===== config.mk =====
export PLATFORM = asap7
export DESIGN_NAME = fixed_round_pipe
export DESIGN_NICKNAME = d
export VERILOG_FILES = /design/src/rtl/fixed_pkg.sv /design/src/rtl/fixed_round_lane.sv /design/src/rtl/fixed_round_pipe.sv
export SDC_FILE = /design/constraint.sdc
export NUM_CORES = 1
export LEC_CHECK = 0
export BUFFER_PORTS_ARGS = -buffer_cell BUFx2_ASAP7_75t_R
export CAP_MARGIN = 20
export CORE_MARGIN = 1.5
export CORE_UTILIZATION = 30
export CORNER = BC
export DETAILED_ROUTE_END_ITERATION = 10
export PLACE_DENSITY = 0.47
export SLEW_MARGIN = 20
export SYNTH_ARGS = -nofsm -noshare
export SYNTH_HDL_FRONTEND = slang
export SYNTH_SLANG_ARGS = --single-unit

===== constraint.sdc =====
# times in ps, capacitances in fF
create_clock -name clk -period 550 [get_ports clk]
set_input_delay 27.5 -clock clk [delete_from_list [all_inputs] [get_ports clk]]
set_output_delay 27.5 -clock clk [all_outputs]
set_load 2 [all_outputs]

===== src/rtl/fixed_pkg.sv =====
// rtl/fixed_pkg.sv - rounding mode codes and width helpers for the fixed-point requantiser
package fixed_pkg;

   // Rounding mode codes carried on in_mode.
   localparam logic [1:0] ROUND_TRUNC     = 2'd0;
   localparam logic [1:0] ROUND_HALF_UP   = 2'd1;
   localparam logic [1:0] ROUND_HALF_EVEN = 2'd2;
   localparam logic [1:0] ROUND_TO_ZERO   = 2'd3;

   // Input lane width: integer bits plus the doubled fraction of a product.
   function automatic int calc_iw(input int intw, input int ratw);
      return intw + 2 * ratw;
   endfunction

   // Output lane width: integer bits plus the single fraction that survives.
   function automatic int calc_ow(input int intw, input int ratw);
      return intw + ratw;
   endfunction

endpackage


===== src/rtl/fixed_round_lane.sv =====
// rtl/fixed_round_lane.sv - per-lane rounding decision and saturating increment
module fixed_round_lane
   import fixed_pkg::*;
#(
   parameter int INTW   = 10,
   parameter int RATW   = 2,
   parameter bit SIGNED = 1'b0,
   localparam int IW    = calc_iw(INTW, RATW),
   localparam int OW    = calc_ow(INTW, RATW)
) (
   input  logic [IW-1:0] in_word,
   input  logic [1:0]    mode,
   output logic [OW-1:0] q,
   output logic          inc,
   input  logic [OW-1:0] s1_q,
   input  logic          s1_inc,
   output logic [OW-1:0] r,
   output logic          sat
);

   // Weight of exactly one half output LSB within the dropped fraction.
   localparam logic [RATW-1:0] HALF = RATW'(1) << (RATW - 1);

   // Largest representable output; the negative side can never be exceeded.
   localparam logic [OW-1:0] MAX_VAL = SIGNED ? {1'b0, {(OW - 1){1'b1}}} : {OW{1'b1}};

   // Decide whether the kept part must be bumped by one LSB for this mode.
   function automatic logic inc_decide(input logic            q_lsb,
                                       input logic [RATW-1:0] f,
                                       input logic            sign,
                                       input logic [1:0]      m);
      logic bump;
      bump = 1'b0;
      case (m)
         ROUND_TRUNC:     bump = 1'b0;
         ROUND_HALF_UP:   bump = (f >= HALF);
         ROUND_HALF_EVEN: bump = (f > HALF) || ((f == HALF) && q_lsb);
         ROUND_TO_ZERO:   bump = SIGNED && sign && (f != '0);
         default:         bump = 1'b0;
      endcase
      return bump;
   endfunction

   // Add the bump with one guard bit; clamp to MAX_VAL when it overflows.
   function automatic logic [OW:0] sat_add(input logic [OW-1:0] qv, input logic bump);
      logic [OW:0] sum;
      logic        ovf;
      sum = {(SIGNED ? qv[OW-1] : 1'b0), qv} + {{OW{1'b0}}, bump};
      ovf = SIGNED ? (sum[OW] != sum[OW-1]) : sum[OW];
      return {ovf, (ovf ? MAX_VAL : sum[OW-1:0])};
   endfunction

   // Front half feeds S1 (split + decision), back half feeds S2 (add + clamp).
   always_comb begin
      q        = in_word[IW-1:RATW];
      inc      = inc_decide(in_word[RATW], in_word[RATW-1:0], SIGNED && in_word[IW-1], mode);
      {sat, r} = sat_add(s1_q, s1_inc);
   end

endmodule


===== src/rtl/fixed_round_pipe.sv =====
// rtl/fixed_round_pipe.sv - two-stage multi-lane requantiser with saturation counting
module fixed_round_pipe
   import fixed_pkg::*;
#(
   parameter int INTW   = 10,
   parameter int RATW   = 2,
   parameter int LANES  = 1,
   parameter bit SIGNED = 1'b0,
   parameter int CNTW   = 16,
   localparam int IW    = calc_iw(INTW, RATW),
   localparam int OW    = calc_ow(INTW, RATW)
) (
   input  logic                clk,
   input  logic                rst,
   input  logic                in_valid,
   output logic                in_ready,
   input  logic [LANES*IW-1:0] in_data,
   input  logic [1:0]          in_mode,
   output logic                out_valid,
   input  logic                out_ready,
   output logic [LANES*OW-1:0] out_data,
   output logic [LANES-1:0]    out_sat,
   input  logic                sat_clr,
   output logic [CNTW-1:0]     sat_count
);

   localparam logic [CNTW-1:0] CNT_MAX = '1;

   logic                en;
   logic                s1_valid;
   logic [LANES*OW-1:0] s1_q;
   logic [LANES-1:0]    s1_inc;
   logic [LANES*OW-1:0] q_next;
   logic [LANES-1:0]    inc_next;
   logic [LANES*OW-1:0] r_next;
   logic [LANES-1:0]    sat_next;

   // Whole pipe advances together whenever the output slot is free or draining.
   always_comb begin
      en       = !out_valid || out_ready;
      in_ready = en;
   end

   for (genvar k = 0; k < LANES; k++) begin : g_lane
      fixed_round_lane #(
         .INTW   (INTW),
         .RATW   (RATW),
         .SIGNED (SIGNED)
      ) u_lane (
         .in_word (in_data[k*IW +: IW]),
         .mode    (in_mode),
         .q       (q_next[k*OW +: OW]),
         .inc     (inc_next[k]),
         .s1_q    (s1_q[k*OW +: OW]),
         .s1_inc  (s1_inc[k]),
         .r       (r_next[k*OW +: OW]),
         .sat     (sat_next[k])
      );
   end

   // S1 captures the split value and rounding decision, so mode travels with its beat.
   always_ff @(posedge clk or posedge rst) begin
      if (rst) begin
         s1_valid <= 1'b0;
         s1_q     <= '0;
         s1_inc   <= '0;
      end else if (en) begin
         s1_valid <= in_valid;
         s1_q     <= q_next;
         s1_inc   <= inc_next;
      end
   end

   // S2 is the output register; it holds under backpressure.
   always_ff @(posedge clk or posedge rst) begin
      if (rst) begin
         out_valid <= 1'b0;
         out_data  <= '0;
         out_sat   <= '0;
      end else if (en) begin
         out_valid <= s1_valid;
         out_data  <= r_next;
         out_sat   <= sat_next;
      end
   end

   // Count delivered beats with any saturated lane; clear wins, count sticks at max.
   always_ff @(posedge clk or posedge rst) begin
      if (rst) begin
         sat_count <= '0;
      end else if (sat_clr) begin
         sat_count <= '0;
      end else if (out_valid && out_ready && (|out_sat) && (sat_count != CNT_MAX)) begin
         sat_count <= sat_count + 1'b1;
      end
   end

endmodule


==> impl_metrics.json, run 1 <==
{
  "yosys_warnings": 1,
  "synthTopCellsByArea": "DFFASRHQNx1 (50%), AO21x1 (6.5%), INVx1 (5.5%)",
  "netlist_instances": 239,
  "gp_congestion": 0.516,
  "drc": 0,
  "via_count": 2396,
  "grt_overflow": 0,
  "cellPowerDensity_nw_per_um2": 5690,
  "start_util": 0.311,
  "cts_buffers": 5,
  "cap_violations": 0,
  "startpoint": "out_valid",
  "crit_path_top_delay_cell": "DFFASRHQNx1",
  "synthFlopType": "DFFASRHQNx1",
  "reg2reg_slack_ps": 284,
  "diodes": 0,
  "std_cell_rows": 38,
  "fin_crit_ps": 292,
  "cts-hold-fix-buffers": 14,
  "status": "completed",
  "finalCritPeriodShare": 0.532,
  "worstMarginPinSlew_ps": 105,
  "fin_setup_tns_ps": 0,
  "design.core.area_um2": 108,
  "total_power_uw": 243,
  "finalNonFillerCells": 425,
  "cp_slowest_stage_delay_ps": 52,
  "root_buffer": "BUFx2",
  "cp_max_fo": 30,
  "hold_path_class": "in -> reg",
  "yosysMostFrequentCell": "DFFASRHQNx1",
  "cp.required_ps": 523,
  "avgRoutedWirePerCell_um": 1.63,
  "setup_viol": 0,
  "slew_headroom": 0.673,
  "clock_sinks": 44,
  "reg2reg_to": "out_data[11]",
  "syn_to_final_growth_pct": 27.3,
  "peakVddDrop_uv": 1500,
  "synthTopCellsByCount": "DFFASRHQNx1 (44), INVx1 (42), AO21x1 (25)",
  "async_flop_share": 1.00,
  "first_iter_violations": 45,
  "rsz0062_at_grt": "no",
  "die_area_um2": 185,
  "yosysTopAreaCell": "DFFASRHQNx1",
  "postLayoutCoreUtil": 0.396,
  "crit_chain": "NOR2x1 > INVx1 > BUFx3 > BUFx2",
  "vias_per_cell": 5.64,
  "grt_pass1_wl_mm": 1.10,
  "synth_seq_cells": 44,
  "place_inst": 404,
  "p_leak_uw": 0.0195,
  "ios": 52,
  "n_fill_cell": 590,
  "ant_nets": 0,
  "worstPathArrival_ps": 265,
  "dr.pass1.iters": 3,
  "drt-total-wl_um": 691,
  "rr_worst_depth": 5,
  "fin_skew_ps": 3.89,
  "hold_slack_ps": 4.69,
  "fp.dieH_um": 13.6,
  "cts_resized": 0,
  "final_nets": 370,
  "crit_type": "reg -> out",
  "grt_max_degree": 45,
  "syn_area_um2": 33.6,
  "grt_pass1_vias": 2227,
  "max_freq_ghz": 3.42,
  "synth_top_cell_area_share": 0.496,
  "slew_violations": 0,
  "clk_latency_ps": 41,
  "drive_gt1_frac": 0.347,
  "synth-seq-area-share": 0.496,
  "start_kind": "flop",
  "reg2reg_from": "out_valid",
  "clk_pin_slew_ps": 28,
  "htree_levels": 2,
  "cts_tree": "built",
  "hold_depth": 3,
  "die_w_um": 13.6,
  "avgSynthCellArea_um2": 0.141,
  "portBuffers": 51,
  "ctsLongestPathBuffers": 2,
  "yosysUniqueCellTypes": 24,
  "setup.worst_path.end_class": "primary output",
  "hpwl_um": 531,
  "postCtsSetupRepairBufs": 0,
  "hp-start": "sat_clr",
  "whs_endpoint": "sat_count[15]",
  "finalHoldViolations": 0,
  "track_usage": 0.0468
}
[layout make-up]
cell class / count / area [um^2] / share of cell area
tie cells: 44 / 1.92 / 0.0450
clock buffers: 7 / 0.671 / 0.0157
flip-flops and latches: 44 / 16.7 / 0.390
inverters: 43 / 1.90 / 0.0443
multi-input cells: 144 / 14.5 / 0.339
well taps: 76 / 2.22 / 0.0518
repair buffers: 67 / 4.91 / 0.115
[per-stage QoR]
stage               cell area [um^2]  setup WS [ps]
global route                    42.8            244
detailed placement              41.1            291
global placement                41.1            293
finish                          42.8            258
floorplan                       35.5            337
CTS                             42.8            255
[logic make-up after synthesis]
logic type	count (synthesis)	share of synthesized area
other	1	0.00130
flip-flops	44	0.496
AND/OR/NAND/NOR	81	0.221
buffers and inverters	50	0.0715
AO/OA/AOI/OAI	53	0.163
XOR/XNOR	10	0.0477
[flip-flops by register name, indices dropped and copies added, names as in the netlist]
register   flops
out_data      12
s1_inc         1
s1_q          12
s1_valid       1
out_sat        1
sat_count     16
out_valid      1
[layer usage]
metal | share of wire | vias to the layer above | global-route usage | wire (um)
M1 | - | 958 | - | -
M6 | 0 | 0 | 0 | 0
M4 | 0.067 | 31 | 0.0168 | 46
M3 | 0.44 | 98 | 0.0832 | 306
M5 | 0.049 | 0 | 0.0206 | 34
M2 | 0.44 | 1309 | 0.111 | 303
M7 | 0 | - | 0 | 0
[power by group]
| group | internal (uW) | switching [uW] | total [uW] |
|---|---|---|---|
| clock | 27.0 | 37.3 | 64.2 |
| sequential | 102 | 12.2 | 114 |
| combinational | 32.1 | 32.7 | 64.9 |
| total | 161 | 82.2 | 243 |
[layout by cell type, fill, tap and decap left out, types with 3 or more instances in the layout]
master,count
XNOR2x2,8
OAI21x1,10
OR3x1,12
TIEHIx1,44
BUFx2,71
OR4x1,9
AO21x1,25
OR2x2,9
INVx1,42
NOR2x1,14
DFFASRHQNx1,44
AND2x2,12
NAND2x1,8
OA211x2,11
OA21x2,3
AND3x1,12
[how the worst max path moves through the flow]
stage,end,slack [ps],cells past startpoint
2_1_floorplan,out_data[3],337,5
3_3_place_gp,out_data[11],293,5
3_5_place_dp,out_data[11],291,5
4_1_cts,in_ready,255,4
5_1_grt,in_ready,244,4
6_report,in_ready,258,4
[critical path, delay by kind of cell, from the launching register on]
family | cells | cell delay (ps)
flip-flops | 1 | 52
AND/OR/NAND/NOR | 1 | 41
buffers and inverters | 3 | 121
Note: power is estimated with default switching activity, not from simulation.
==> inputs of run 2 (changes only) <==
ABC_AREA = 1   (was not set)
PLACE_DENSITY = 0.48   (was 0.47)
clock period = 240 ps   (was 550 ps; I/O delays follow)
==> run 2 against run 1 <==
Effect of this change:
- cell count rose by 25%
- register-to-register slack got worse by 260 ps
- die area rose by 16%
- combinational power rose to 2.9 times the previous value
- worst hold slack got worse by 2.7 ps
- highest routed layer unchanged
- utilization fell by 0.065 points
==> impl_metrics.json, run 2 <==
{
  "cts_buffers": 5,
  "synth-seq-area-share": 0.410,
  "worstMarginPinSlew_ps": 115,
  "finalCritPeriodShare": 0.889,
  "crit_type": "reg -> reg",
  "cp_slowest_stage_delay_ps": 61,
  "yosysTopAreaCell": "DFFASRHQNx1",
  "max_freq_ghz": 4.69,
  "wl_m2_um": 305,
  "mostFrequentLayoutCells": "BUFx2 (91), INVx1 (54), DFFASRHQNx1 (44), TIEHIx1 (44), NOR2x1 (42)",
  "ios": 52,
  "ctsLongestPathBuffers": 2,
  "yosysUniqueCellTypes": 25,
  "std_cell_rows": 42,
  "peakVddDrop_uv": 3900,
  "clk_latency_ps": 44,
  "hp-start": "in_data[4]",
  "yosys_warnings": 1,
  "drc": 0,
  "path_common_cell": "NOR2x2",
  "yosysMostFrequentCell": "INVx1",
  "grt_pass1_wl_mm": 1.34,
  "endpoint": "sat_count[6]",
  "drt-total-wl_um": 805,
  "path_depth": 7,
  "first_iter_violations": 54,
  "cp_max_fo": 14,
  "slew_headroom": 0.641,
  "rsz0062_at_grt": "no",
  "cp_top_family": "simple AND/OR/NAND/NOR gates",
  "startpoint": "sat_count[4]",
  "finalNonFillerCells": 532,
  "dpl_cell_area_um2": 48.3,
  "track_usage": 0.0489,
  "p_leak_uw": 0.0249,
  "hold_path_class": "in -> reg",
  "fp.dieH_um": 14.6,
  "syn_to_final_growth_pct": 28.2,
  "grt_pass1_vias": 2840,
  "postCtsSetupRepairBufs": 0,
  "grt_max_degree": 29,
  "m3_length_um": 418,
  "fin_setup_tns_ps": 0,
  "htree_levels": 2,
  "via_count": 2845,
  "largest_register": "sat_count",
  "synthTopCellsByArea": "DFFASRHQNx1 (41%), NOR2x1 (9.0%), NAND2x1 (7.5%)",
  "portBuffers": 51,
  "diodes": 0,
  "reg.largest.list": "sat_count (16), out_data (12), s1_q (12)",
  "place_inst": 485,
  "synth_seq_cells": 44,
  "slew_violations": 0,
  "stdcell_area_um2": 52.1,
  "cts-hold-fix-buffers": 38,
  "routed-wl-m4_um": 47,
  "cts_resized": 0,
  "drive_gt1_frac": 0.342,
  "vias_per_cell": 5.35,
  "postLayoutCoreUtil": 0.396,
  "async_flop_share": 1.00,
  "hpwl_um": 625,
  "cellPowerDensity_nw_per_um2": 11900,
  "fin_crit_ps": 213,
  "start_kind": "flop",
  "crit_chain": "NOR2x2 > NAND2x1 > NOR2x2 > AOI21x1 > NOR2x2 > INVx1 > OAI21x1",
  "worstPathArrival_ps": 254,
  "rr_worst_depth": 7,
  "die_w_um": 14.6,
  "synthTopCellsByCount": "INVx1 (54), DFFASRHQNx1 (44), NOR2x1 (42)",
  "fin_skew_ps": 2.91,
  "setup.worst_path.end_class": "flop",
  "status": "completed",
  "gp_congestion": 0.503,
  "die_area_um2": 214,
  "clock_sinks": 44,
  "dr.pass1.iters": 2,
  "cap_violations": 0,
  "cp_num_buf_inv": 1,
  "reg2reg_from": "sat_count[4]",
  "grt_overflow": 0,
  "reg2reg_slack_ps": 27,
  "avgRoutedWirePerCell_um": 1.51,
  "root_buffer": "BUFx4",
  "clk_pin_slew_ps": 19,
  "final_nets": 468,
  "crit_path_top_delay_cell": "DFFASRHQNx1",
  "start_util": 0.309,
  "synth_top_cell_area_share": 0.410,
  "syn_area_um2": 40.6,
  "synthFlopType": "DFFASRHQNx1",
  "setup_viol": 0,
  "netlist_instances": 312,
  "reg2reg_to": "sat_count[6]",
  "ant_nets": 0,
  "avgSynthCellArea_um2": 0.130,
  "finalHoldViolations": 0,
  "design.core.area_um2": 132,
  "cp.required_ps": 280,
  "layout_commonest_cell": "BUFx2",
  "largest_reg_flops": 16,
  "cts_tree": "built"
}
-- run 2: layout make-up --
type	instances	area, um^2
Sequential cell	44	16.7
Multi-Input combinational cell	204	20.8
Timing Repair Buffer	94	6.97
Clock inverter	1	0.0729
Clock buffer	7	0.816
Fill cell	712	79.6
Tap cell	84	2.45
Inverter	54	2.36
Tie cell	44	1.92
-- run 2: power by group --
group | switching [uW] | total [uW] | internal [uW]
clock network | 94.8 | 180 | 85.6
logic | 100 | 186 | 85.4
registers | 17.9 | 253 | 235
-- run 2: worst reg2reg max path, stage delays in order (launching register included) --
cell and delay [ps]:
DFFASRHQNx1 61, NOR2x2 18, NAND2x1 17, NOR2x2 16, AOI21x1 24, NOR2x2 38
INVx1 27, OAI21x1 9
-- run 2: worst min path at each step --
stage                     cells after the start  slack [ps]       end
after global placement                        2          27   s1_q[2]
final                                         4           2   s1_q[2]
after CTS                                     4         0.2  s1_q[10]
after global routing                          4         0.3  s1_valid
after floorplan                               2          14    s1_inc
after detailed placement                      2          27   s1_q[7]
-- run 2: through the flow --
step                power, uW  setup slack [ps]  hold WS (ps)
finish                    619              26.7          1.97
global route              647              17.1         0.250
CTS                       629              26.2         0.151
detailed placement        432              27.6          26.9
global placement          431              29.9          26.7
floorplan                 391              51.6          14.0
-- run 2: logic make-up (layout without fill, tap and decap cells) --
family,count (synthesis),in the layout,synth area share
AND/OR/NAND/NOR,127,127,0.299
AO/OA/AOI/OAI,72,72,0.193
buffers and inverters,63,156,0.0764
flip-flops,44,44,0.410
XOR/XNOR,5,5,0.0197
other,1,44,0.00108
-- run 2: layer usage --
layer,vias up,GRT usage,part of all wire
M1,1186,-,-
M2,1537,0.0955,0.38
M3,88,0.104,0.52
M4,34,0.0191,0.058
M5,0,0.0192,0.041
M6,0,0,0
M7,-,0,0
==> inputs of run 3 (changes only) <==
CORE_MARGIN = not set   (was 1.5)
PLACE_DENSITY = 0.47   (was 0.48)
clock period = 250 ps   (was 240 ps; I/O delays follow)
==> run 3 against run 2 <==
Effect of this change:
- the flow now finishes with violations (negative hold slack)
- final area is 0.90% lower
- critical path depth stayed put
- flip-flop and latch count unchanged
- sequential share of layout area up 0.29 points
- die area fell by 13%
- first-iteration DRC count shrank 72%
- utilization decreased by 0.35 points
- non-clock buffer count decreased by 6
- via count increased by 0.28%
- sequential power down 4%
- count of clock-buffer cells in the layout did not move
- largest power group unchanged
- highest routed layer unchanged
==> impl_metrics.json, run 3 (same netlist as run 2, synthesis figures left out) <==
{
  "status": "finished with violations",
  "violations": "negative hold slack",
  "vias_per_cell": 5.43,
  "cap_violations": 0,
  "postLayoutCoreUtil": 0.392,
  "n_fill_cell": 715,
  "grt_overflow": 0,
  "reg2reg_to": "sat_count[4]",
  "gp_congestion": 0.514,
  "register_area_um2": 16.7,
  "m3_length_um": 399,
  "crit_chain": "NOR2x2 > NAND2x1 > NOR2x2 > AOI21x1 > NOR2x2 > INVx1 > OAI21x1",
  "clk_pin_slew_ps": 19,
  "diodes": 0,
  "finalHoldViolations": 2,
  "cp_max_fo": 14,
  "die_w_um": 13.6,
  "rr_worst_depth": 7,
  "cellPowerDensity_nw_per_um2": 11400,
  "design.core.area_um2": 132,
  "mostFrequentLayoutCells": "BUFx2 (84), INVx1 (54), DFFASRHQNx1 (44), TIEHIx1 (44), NOR2x1 (42)",
  "largest_register": "sat_count",
  "routed-wl-m4_um": 47,
  "slew_headroom": 0.585,
  "max_freq_ghz": 4.57,
  "finalCritPeriodShare": 0.876,
  "fp.dieH_um": 13.6,
  "cts_buffers": 5,
  "peakVddDrop_uv": 4110,
  "cts_tree": "built",
  "cp_slowest_stage_delay_ps": 62,
  "syn_to_final_growth_pct": 27.0,
  "clk_latency_ps": 43,
  "drive_gt1_frac": 0.331,
  "hpwl_um": 604,
  "p_leak_uw": 0.0246,
  "final_nets": 462,
  "clock_sinks": 44,
  "largest_reg_flops": 16,
  "setup_viol": 0,
  "ant_nets": 0,
  "layout_commonest_cell": "BUFx2",
  "path_common_cell": "NOR2x2",
  "grt_pass1_vias": 2757,
  "hold_slack_ps": -0.873,
  "start_kind": "flop",
  "dp_slack_ps": 31.9,
  "dr.pass1.iters": 2,
  "reg.largest.list": "sat_count (16), out_data (12), s1_q (12)",
  "fin_setup_tns_ps": 0,
  "routed.top_layer": "M5",
  "hold_path_class": "in -> async",
  "ios": 52,
  "startpoint": "sat_count[4]",
  "worstPathArrival_ps": 259,
  "drt-total-wl_um": 785,
  "start_util": 0.309,
  "cp_num_buf_inv": 1,
  "track_usage": 0.0569,
  "cp.required_ps": 290,
  "rsz0062_at_grt": "no",
  "slew_violations": 0,
  "grt_max_degree": 29,
  "ctsLongestPathBuffers": 2,
  "setup.worst_path.end_class": "flop",
  "reg2reg_from": "sat_count[4]",
  "std_cell_rows": 42,
  "portBuffers": 51,
  "crit_path_top_delay_cell": "DFFASRHQNx1",
  "timing.final.ws_setup_ps": 31.0,
  "first_iter_violations": 15,
  "grt_pass1_wl_mm": 1.32,
  "cp_top_family": "simple AND/OR/NAND/NOR gates",
  "avgRoutedWirePerCell_um": 1.50,
  "fin_crit_ps": 219,
  "crit_type": "reg -> reg",
  "worstMarginPinSlew_ps": 133,
  "fin_skew_ps": 2.48,
  "via_count": 2853,
  "multi_input_area_um2": 20.8,
  "wl_m2_um": 314,
  "reg2reg_slack_ps": 31,
  "drc": 0,
  "die_area_um2": 186,
  "htree_levels": 2,
  "root_buffer": "BUFx4"
}
[run 3: cell count changes in the layout (fill, tap and decap cells not counted), sizes merged]
| cell | before | now |
|---|---|---|
| BUF | 101 | 95 |
| INV | 55 | 54 |
[run 3: metal layers]
layer	up-vias	track usage
M1	1173	-
M6	0	0
M4	27	0.0245
M2	1572	0.121
M7	-	0
M5	0	0.0158
M3	81	0.117
[run 3: repair_timing]
action,in CTS,in global routing
setup buffers,0,0
resized for setup,0,0
endpoints found under the hold margin,21,0
hold buffers,33,0
[run 3: metrics by stage]
step           std cells  total power (uW)  instance area [um^2]
2_1_floorplan        355               376                  42.5
6_report             525               588                  51.6
5_1_grt              525               616                  51.6
3_3_place_gp         485               414                  48.3
4_1_cts              525               597                  51.6
3_5_place_dp         485               414                  48.3
[run 3: cell type report]
type	count	area share
multi-input combinational	204	0.403
inverter	54	0.0458
sequential	44	0.323
tie	44	0.0373
clock buffer	7	0.0167
tap	84	0.0475
timing repair buffer	88	0.127
[run 3: worst max-delay path by stage]
stage               cells past startpoint             to  slack (ps)
floorplan                               7  sat_count[10]          62
global placement                        7   sat_count[4]          36
detailed placement                      7   sat_count[4]          32
CTS                                     7   sat_count[4]          31
global route                            7   sat_count[4]          18
finish                                  7   sat_count[4]          31
[run 3: where the power goes]
part | internal, uW | switching [uW] | total [uW]
Sequential | 226 | 17.2 | 243
Clock | 84.0 | 86.4 | 170
Combinational | 78.8 | 95.6 | 174
Total | 389 | 199 | 588
[run 3: worst reg2reg max path, delay by kind of cell, from the launching register on]
family | cells | stage delay [ps]
simple gates | 4 | 92
flops | 1 | 62
compound gates | 2 | 36
buf+inv | 1 | 27
